[config.mk]
export PLATFORM = ihp-sg13g2
export DESIGN_NAME = runway_decoder
export DESIGN_NICKNAME = d
export VERILOG_FILES = /design/src/rtl/runway_decoder.sv
export SDC_FILE = /design/constraint.sdc
export NUM_CORES = 1
export LEC_CHECK = 0
export BUFFER_PORTS_ARGS = -buffer_cell sg13g2_buf_4
export CAP_MARGIN = 20
export CORE_UTILIZATION = 40
export CTS_BUF_LIST = sg13g2_buf_4 sg13g2_buf_8 sg13g2_buf_16
export DETAILED_ROUTE_END_ITERATION = 6
export PLACE_DENSITY = 0.55
export RECOVER_POWER = 25
export SYNTH_ARGS = -nofsm -noshare
export SYNTH_HDL_FRONTEND = slang
export SYNTH_SLANG_ARGS = --single-unit
[constraint.sdc]
create_clock -name clk -period 1.7 [get_ports clk]
set_input_delay 0.17 -clock clk [delete_from_list [all_inputs] [get_ports clk]]
set_output_delay 0.17 -clock clk [all_outputs]
set_load 0.02 [all_outputs]
[src/rtl/runway_decoder.sv]
// Runway light sequence decoder: classifies successive lamp patterns into
// wind modes and locks once a class repeats LOCK_COUNT times in a row.
module runway_decoder #(
    parameter int unsigned LOCK_COUNT = 3
) (
    input  logic       clk,
    input  logic       reset,
    input  logic       sample,
    input  logic [2:0] led,
    output logic [1:0] mode,
    output logic       locked,
    output logic       error
);

    localparam int unsigned LW = 3;
    localparam int unsigned CW = 3;
    localparam logic [CW-1:0] LOCK_CNT = CW'(LOCK_COUNT);

    typedef enum logic [1:0] {
        S_EMPTY  = 2'b00,
        S_SEARCH = 2'b01,
        S_TRACK  = 2'b10,
        S_LOCK   = 2'b11
    } state_e;

    typedef enum logic [1:0] {
        CL_CALM    = 2'b00,
        CL_LEFT    = 2'b01,
        CL_RIGHT   = 2'b10,
        CL_INVALID = 2'b11
    } class_e;

    state_e          state_q, state_d;
    logic [LW-1:0]   prev_q, prev_d;
    logic [CW-1:0]   count_q, count_d;
    class_e          class_q, class_d;
    logic [1:0]      mode_q, mode_d;
    logic            locked_q, locked_d;
    logic            error_q, error_d;

    class_e          cls;
    logic [CW-1:0]   cnt_inc;

    // Classify the (prev, led) transition pair
    always_comb begin
        cls = CL_INVALID;
        case ({prev_q, led})
            {3'b101, 3'b010}, {3'b010, 3'b101}:                   cls = CL_CALM;
            {3'b001, 3'b010}, {3'b010, 3'b100}, {3'b100, 3'b001}: cls = CL_LEFT;
            {3'b100, 3'b010}, {3'b010, 3'b001}, {3'b001, 3'b100}: cls = CL_RIGHT;
            default:                                              cls = CL_INVALID;
        endcase
    end

    assign cnt_inc = count_q + CW'(1);

    // Next-state and output decode
    always_comb begin
        state_d  = state_q;
        prev_d   = prev_q;
        count_d  = count_q;
        class_d  = class_q;
        mode_d   = mode_q;
        locked_d = locked_q;
        error_d  = 1'b0;

        if (sample) begin
            prev_d = led;
            unique case (state_q)
                S_EMPTY: begin
                    state_d = S_SEARCH;
                end
                S_SEARCH: begin
                    if (cls != CL_INVALID) begin
                        class_d = cls;
                        count_d = CW'(1);
                        if (LOCK_CNT <= CW'(1)) begin
                            state_d  = S_LOCK;
                            mode_d   = cls;
                            locked_d = 1'b1;
                        end else begin
                            state_d = S_TRACK;
                        end
                    end
                end
                S_TRACK: begin
                    if (cls == CL_INVALID) begin
                        state_d = S_SEARCH;
                        count_d = '0;
                    end else if (cls == class_q) begin
                        count_d = cnt_inc;
                        if (cnt_inc >= LOCK_CNT) begin
                            state_d  = S_LOCK;
                            mode_d   = class_q;
                            locked_d = 1'b1;
                        end
                    end else begin
                        class_d = cls;
                        count_d = CW'(1);
                        if (LOCK_CNT <= CW'(1)) begin
                            state_d  = S_LOCK;
                            mode_d   = cls;
                            locked_d = 1'b1;
                        end
                    end
                end
                S_LOCK: begin
                    if (cls == CL_INVALID) begin
                        state_d  = S_SEARCH;
                        count_d  = '0;
                        locked_d = 1'b0;
                        error_d  = 1'b1;
                    end else if (cls == class_q) begin
                        count_d = LOCK_CNT;
                    end else begin
                        class_d  = cls;
                        count_d  = CW'(1);
                        error_d  = 1'b1;
                        if (LOCK_CNT <= CW'(1)) begin
                            mode_d   = cls;
                            locked_d = 1'b1;
                        end else begin
                            state_d  = S_TRACK;
                            locked_d = 1'b0;
                        end
                    end
                end
                default: state_d = S_EMPTY;
            endcase
        end
    end

    // State and output registers
    always_ff @(posedge clk or negedge reset) begin
        if (!reset) begin
            state_q  <= S_EMPTY;
            prev_q   <= '0;
            count_q  <= '0;
            class_q  <= CL_CALM;
            mode_q   <= 2'b00;
            locked_q <= 1'b0;
            error_q  <= 1'b0;
        end else begin
            state_q  <= state_d;
            prev_q   <= prev_d;
            count_q  <= count_d;
            class_q  <= class_d;
            mode_q   <= mode_d;
            locked_q <= locked_d;
            error_q  <= error_d;
        end
    end

    assign mode   = mode_q;
    assign locked = locked_q;
    assign error  = error_q;

endmodule

* After elaboration in Yosys (flattened, before gate mapping)
Cells that the tools add are included.
** Storage, ports and cells
- Register bits :: 14
- Input bits :: 6
- Output and inout bits :: 4
- Word-level logic and storage cells :: 74
** Cells by class
- Add/sub/neg operators :: 1
- Order comparisons :: 1
- Equal/unequal tests :: 23
- Mux-type cells :: 28
- Bitwise logic cells :: 1
- Reduce and logical (&&, ||, !) cells :: 13
** Operators with widths (count)
- $mux 2 :: 11
- $eq 6x5->1 const B :: 3
- $eq 6x6->1 const B :: 3
- $reduce_and 5->1 :: 3
- $ne 2x2->1 const B :: 7
- $eq 6x4->1 const B :: 2
- $mux 1 :: 9
- $mux 3 :: 3
- $ne 3x3->1 const B :: 3
- $pmux 3 s3 :: 1
- $pmux 2 s4 :: 1
- $eq 2x2->1 const B :: 3
- $pmux 2 s3 :: 1
- $reduce_and 6->1 :: 1
- $reduce_or 3->1 :: 2
- $pmux 2 s2 :: 1
- $reduce_bool 2->1 :: 2
- $reduce_or 2->1 :: 2
- $add 3x1->3 const B :: 1
- $ge 3x2->1 const B :: 1
- $reduce_and 3->1 :: 1
- $reduce_bool 3->1 :: 1
- $eq 2x1->1 const B :: 1
- $eq 2x2->1 :: 1
- 3 further kinds :: 3

* Logic depth before layout (Yosys ltp)
Gate-level depths: netlist of the first run.
- Word-level depth :: 8
- Gate-level depth with buffers :: 9
- Mapped depth without buffers :: 7

* Worst setup path after synthesis of the first run
OpenSTA, ideal clock, no wires.
- Path kind :: reg-to-reg
- Start point :: register prev_q[0]
- End point :: register mode_q[0] (netlist: mode[0])
- Library setup time :: 0.119 ns
- Data arrival time :: 1.095 ns
- Required time :: 1.581 ns
- Path slack :: 0.486 ns
- Cell stages (with the launch flop) :: 9
- Buffers on the path :: 1
- Clock period less this slack :: 1.214 ns
- Path through :: dfrbpq_1 > nand3b_1 > o21ai_1 > a22oi_1 > xnor2_1 > and3_1 > buf_8 > nand3_1 > mux2_1
** Between the ends
- Word-level cells in the longest chain between the ends :: 6
- Elaborated cells between the ends (all ways) :: 16
- Classes of those cells :: 10 x eq/ne; 1 x mux; 1 x bitwise; 4 x reduce/logical
** RTL lines
- start, declared :: RTL line 34 : logic [LW-1:0] prev_q, prev_d;
- start signal, assigned :: RTL line 145 : prev_q <= prev_d;
- $eq 6x6->1 (tied with other cells) :: RTL line 47 : case ({prev_q, led})
- $reduce_or 3->1 / $reduce_or 2->1 (equally long branches) :: RTL line 47
- $pmux 2 s3 * :: RTL line 47
- $eq 2x2->1 :: RTL line 87 : if (cls == CL_INVALID) begin
- $not 1->1 (no source line)
- $reduce_and 5->1 (no source line) *
- end signal, assigned :: RTL line 148 : mode_q <= mode_d;
- end, declared :: RTL line 37 : logic [1:0] mode_q, mode_d;
Every way passes the cells marked *; elsewhere a longest branch is shown, timed or not.
A chain may end at the register's enable or synchronous reset.

* Worst setup path in the final report of the first run
- Start point :: register prev_q[1]
- End point :: register mode_q[1] (netlist: mode[1])
The elaborated chain is that of the path after synthesis.

==> flow_summary.toml, run 1 <==
[routing]
post_drt_wl_per_cell_um = 20.9
final_antenna_net_count = 0
via_count = 787
first_pass_iters = 2
drt_iter0_markers = 45
drt-total-wl_mm = 2.55
vias_per_cell = 6.45
drt_drc_violations_left = 0

[sta]
slew_headroom_pct = 90.9
hold_slack_ns = 0.211
fin_skew_ns = 0.00354
maxSlewViolCount = 0
min_period_ns = 1.44
period_share_pct = 84.6
clock.fmax_ghz = 0.696
hold_violations = 0
drv_fanout = 0
finalSetupViolations = 0
tightest_slew_ns = 0.229
setup_tns_ns = 0
rsz0062_at_grt = "false"

[global_routing]
globalRoutemetal4Util_pct = 0
grt_overflow_total = 0
gr-max-usage-layer = "Metal2"
grt_pass1_vias = 820
antenna_found_initial = 0
grt_max_degree = 9
metal2_usage_pct = 9.56
metal3_usage_pct = 6.85
grt_pass1_wl_mm = 4.54
grt_usage_pct = 4.03

[power_and_ir_drop]
p_leak_uw = 0.138
seqPwrFrac_pct = 63.5
p_sw_uw = 208
p_clk_share_pct = 14.8
p_per_area_nw_per_um2 = 487
ir_worst_vdd_mv = 5.15
intPower_uw = 664
netSwitchingFraction_pct = 23.8
pwr-share-comb_pct = 21.7

[floorplan]
placementRows = 16
die_h_um = 99.8
core_region_area_um2 = 3890
floorplan.initialDensity_pct = 43.2
ios = 10
die_x_um = 99.8
die_area_um2 = 9960
taps = 0

[layout]
nNetsFinal = 130
drive_gt1_share_pct = 13.1
area_growth_pct = 6.59
diodes = 0

[synth]
synth_cells = 109
seq_area_frac_synth_pct = 40.8
synth_top_area_cell = "dfrbpq_1"
syn_area_per_cell_um2 = 15.4
synth-seq-cells = 14
syn-num-nets = 115
ys.flop_type = "dfrbpq_1"
ys_types = 27
netlist_area_um2 = 1680
synth_area_leaders = "dfrbpq_1 (41%), o21ai_1 (7.0%), mux2_1 (5.4%)"
synth.top_cell.area_share_pct = 40.8
yosysWarnings = 1

[worst_hold_path]
hold_path.class = "in2reg"
min_from = "led[0]"

[critical_path]
worst-setup-path-type = "reg2reg"
crit_fanout = 7
cp_top_family = "simple AND/OR/NAND/NOR gates"
cp_data_required_time_ns = 1.76
worst_path_largest_cell_delay_ns = 0.23
crit_path_top_delay_cell = "dfrbpq_1"
reg2reg_from = "prev_q[1]"
crit_path_end_kind = "register"
arrival_ns = 1.50
critPathLaunch = "prev_q[1]"
path_cells = "buf_1 > nand2_1 > nor2_1 > a22oi_1 > xnor2_1 > and3_1 > nand3_1 > mux2_1"
path_buf_inv = 1
start_kind = "register"

[place]
numPortBuffers = 9
dpl.hpwl_mm = 2.02
place.gp.congestion = 0.451

[status]
status = "complete, no violations"

[clock_network]
h-tree-depth = 1
cts.clk_slew.worst_paths_ns = 0.05
cts.sinks = 14
cts_setup_buffers = 0
clk_path_buf_depth = 2
cts_buffers = 3
clock_latency_ns = 0.17
root_buffer = "buf_4"
post_cts_resized = 0
cts_hold_buf = 0
cts_tree = "done"

[job]
cap_violations = 0
==> flip-flops by register name, indices dropped and copies added (netlist names) <==
signal   count
mode         2
class_q      2
locked       1
state_q      2
prev_q       3
error        1
count_q      3
==> path summary, 6_finish.rpt <==
check | cells after the start | end | slack, ns
setup / recovery | 8 | mode[1] | 0.26
max in group asynchronous | 2 | class_q[0] | 1.10
min in group asynchronous | 1 | count_q[1] | 0.30
hold reg to reg | 2 | locked | 0.32
setup reg to reg | 8 | mode[1] | 0.26
hold / removal | 2 | prev_q[0] | 0.21
==> final cells by class <==
class                   count  area (um^2)
inverters                   5         27.2
clock buffers               3         43.5
flip-flops and latches     14          686
fillers                   243         2100
repair buffers             17          181
multi-input cells          83          853
==> power groups by stage <==
stage	Clock, uW	Sequential, uW	Combinational [uW]
2_1_floorplan	0	550	180
3_3_place_gp	0	560	187
3_5_place_dp	0	560	188
4_1_cts	135	554	189
5_1_grt	148	562	213
6_report	129	553	189
==> routing by layer <==
metal	up-vias	routed length (um)	part of all wire, %
Metal4	0	11	0.43
Metal2	362	1350	53
Metal1	421	-	-
Metal5	-	0	0
Metal3	4	1190	47
==> cell families (layout without fill, tap and decap cells) <==
group	after synthesis	count (layout)	share of synthesized area [%]
simple gates	46	46	24.8
buf+inv	12	25	8.42
xor+xnor	1	1	0.864
compound gates	29	29	17.3
mux	7	7	7.78
flops	14	14	40.8
==> Yosys cell counts (all sizes together) (2+ instances only) <==
library cell   n
dfrbpq        14
o21ai         13
nand2         10
nand3          8
nor2           8
a21oi          7
buf            7
mux2           7
a22oi          5
inv            5
nor2b          5
nor3           4
a21o           2
a221oi         2
and2           2
nand3b         2
nand4          2
or2            2
==> worst reg2reg max path, delay by kind of cell, from the launching register on <==
family | cells | stage delay, ns
xor gates and xnor gates | 1 | 0.09
muxes | 1 | 0.16
DFF | 1 | 0.23
AOI/OAI and AO/OA | 1 | 0.12
buffers and inverters | 1 | 0.16
and+or+nand+nor | 4 | 0.56
==> placed cells by master, fill, tap and decap left out, types with 2 or more instances in the layout <==
master,n
and2_1,2
nand4_1,2
nor2b_1,4
nand2_1,10
a22oi_1,5
a221oi_1,2
or2_1,2
a21o_1,2
mux2_1,5
buf_1,9
inv_1,5
o21ai_1,13
mux2_2,2
dfrbpq_1,14
nor2_1,8
nand3_1,8
a21oi_1,7
buf_4,11
nand3b_1,2
nor3_1,3
==> metrics by stage <==
| step | std cells | util [%] | instance area (um^2) | power (uW) | worst slack, ns |
|---|---|---|---|---|---|
| floorplan | 109 | - | 1680 | 730 | 0.486 |
| global placement | 119 | 45.1 | 1750 | 747 | 0.320 |
| detailed placement | 119 | 45.1 | 1750 | 748 | 0.291 |
| CTS | 122 | 46.2 | 1800 | 878 | 0.266 |
| global route | 122 | 46.0 | 1790 | 923 | 0.105 |
| finish | 122 | 46.0 | 1790 | 871 | 0.262 |
(Power assumes the default switching activity.)
==> run 2: changes to the inputs <==
PLACE_DENSITY = 0.57   (was 0.55)
clock period = 1.21 ns   (was 1.7 ns; I/O delays follow)
==> run 2 against run 1 <==
The run now ends with negative setup slack unresolved; count of clock-buffer cells in the layout did not move; non-clock buffer count rose by 23; hold slack worse by 0.058 ns; worst setup slack lost 0.32 ns; fmax is 14% higher; die area unchanged; cell area increased by 13%; clock skew down 0.00084 ns; critical endpoint is now class_q[0]; largest cell class unchanged; highest routed layer unchanged.
==> flow_summary.toml, run 2 (synthesis results as in run 1) <==
[status]
status = "finished, violations left"
violations = "negative setup slack"

[clock_network]
cts.clk_slew.worst_paths_ns = 0.05
clk_path_buf_depth = 2
root_buffer = "buf_4"
cts_tree = "done"
clock_latency_ns = 0.18
cts.sinks = 14
cts_buffers = 3
h-tree-depth = 1

[sta]
finalSetupViolations = 4
tightest_slew_ns = 0.221
hold_slack_ns = 0.154
fin_skew_ns = 0.00270
slew_headroom_pct = 91.2
drv_fanout = 0
rsz0062_at_grt = "true"
setup_ws_ns = -0.0534
clock.fmax_ghz = 0.791
maxSlewViolCount = 0
hold_violations = 0
period_share_pct = 104
min_period_ns = 1.26

[routing]
first_pass_iters = 4
vias_per_cell = 5.99
via_count = 868
wl_metal4_um = 52
post_drt_wl_per_cell_um = 19.7
drt_drc_violations_left = 0
final_antenna_net_count = 0
wl_metal3_mm = 1.25
drt-total-wl_mm = 2.86
drt-metal2-wl_mm = 1.56
drt_iter0_markers = 41

[critical_path]
r2r_end = "class_q[0]"
crit_fanout = 6
reg2reg_depth = 9
endpoint = "class_q[0]"
cp_data_required_time_ns = 1.27
r2r_slack_ns = -0.05
worst-setup-path-type = "reg2reg"
critPathLaunch = "prev_q[0]"
reg2reg_from = "prev_q[0]"
crit_path_end_kind = "register"
arrival_ns = 1.32
start_kind = "register"

[floorplan]
taps = 0
die_x_um = 99.8
die_area_um2 = 9960
die_h_um = 99.8
ios = 10
core_region_area_um2 = 3890
floorplan.initialDensity_pct = 43.2
placementRows = 16

[layout]
drive_gt1_share_pct = 21.4
multiInputGateArea_um2 = 885
diodes = 0
largestRegisters = "count_q: 3 flops, prev_q: 3 flops"
mostFrequentLayoutCell = "buf_1"
fillCellCount = 223
nNetsFinal = 153
finalCoreUtilization_pct = 52.2
seq_area_um2 = 688
final_area_um2 = 2030
final_cell_mix = "buf_1 (26), o21ai_1 (13), dfrbpq_1 (13)"
area_growth_pct = 21.0

[place]
placed_area_um2 = 1890
numPortBuffers = 9
dpl.hpwl_mm = 2.20
place.gp.congestion = 0.446

[global_routing]
grt_usage_pct = 4.18
grt_overflow_total = 0
grt_pass1_vias = 856
grt_pass1_wl_mm = 4.63
grt_max_degree = 9
antenna_found_initial = 0

[worst_hold_path]
hold_path.class = "in2reg"
hold_depth = 2

[power_and_ir_drop]
ir_worst_vdd_mv = 3.56
p_leak_uw = 0.127
p_per_area_nw_per_um2 = 659

[job]
cap_violations = 0
-- run 2: cell types whose count changed in the layout (fill, tap and decap cells not counted), moves of 2 or more --
cell and delta:
nand2_2 +2, buf_8 +2, buf_1 +17, nand2_1 -2
buf_2 +4, a21oi_1 -2, a21oi_2 +2
-- run 2: report_power, final --
| part | switching (uW) | internal, uW |
|---|---|---|
| Combinational | 179 | 204 |
| Sequential | 55.0 | 718 |
| Clock | 91.6 | 91.5 |
-- run 2: how the worst min path moves through the flow --
stage            from          to  slack, ns
2_1_floorplan   reset  class_q[0]       0.22
3_3_place_gp   locked      locked       0.30
3_5_place_dp   locked      locked       0.30
4_1_cts         reset  count_q[1]       0.15
5_1_grt        led[0]   prev_q[0]       0.15
6_report       led[0]   prev_q[0]       0.15
-- run 2: layout make-up --
| type | count | area share, % |
|---|---|---|
| timing repair buffer | 40 | 19.1 |
| clock buffer | 3 | 2.14 |
| inverter | 5 | 1.34 |
| sequential | 14 | 33.8 |
| multi-input combinational | 83 | 43.6 |
-- run 2: worst max-delay path, stage by stage, from the launching register on --
cell	delay (ns)
dfrbpq_2	0.22
buf_1	0.09
nand2_2	0.05
nor3_2	0.13
a221oi_1	0.11
or2_1	0.12
and3_2	0.10
buf_1	0.08
a21oi_2	0.08
mux2_1	0.17
-- run 2: per-layer routing --
| metal | share of wire [%] | global-route usage [%] |
|---|---|---|
| Metal5 | 0 | 0 |
| Metal4 | 1.8 | 0 |
| Metal3 | 44 | 6.89 |
| Metal2 | 55 | 10.2 |
-- run 2: through the flow --
stage	setup WS (ns)	total power, uW	TNS, ns	instances
floorplan	0.00491	1030	0	109
global placement	-0.0896	1120	-0.438	135
global route	-0.188	1410	-1.13	145
CTS	-0.0668	1330	-0.170	139
finish	-0.0534	1340	-0.175	145
detailed placement	-0.125	1120	-0.549	135
-- run 2: what timing repair did --
action / 4_1_cts / 5_1_grt
pin swaps: 1 / 10
setup endpoints to repair: 9 / 9
resized for setup: 7 / 5
setup buffers: 1 / 6
hold buffers: 0 / 0
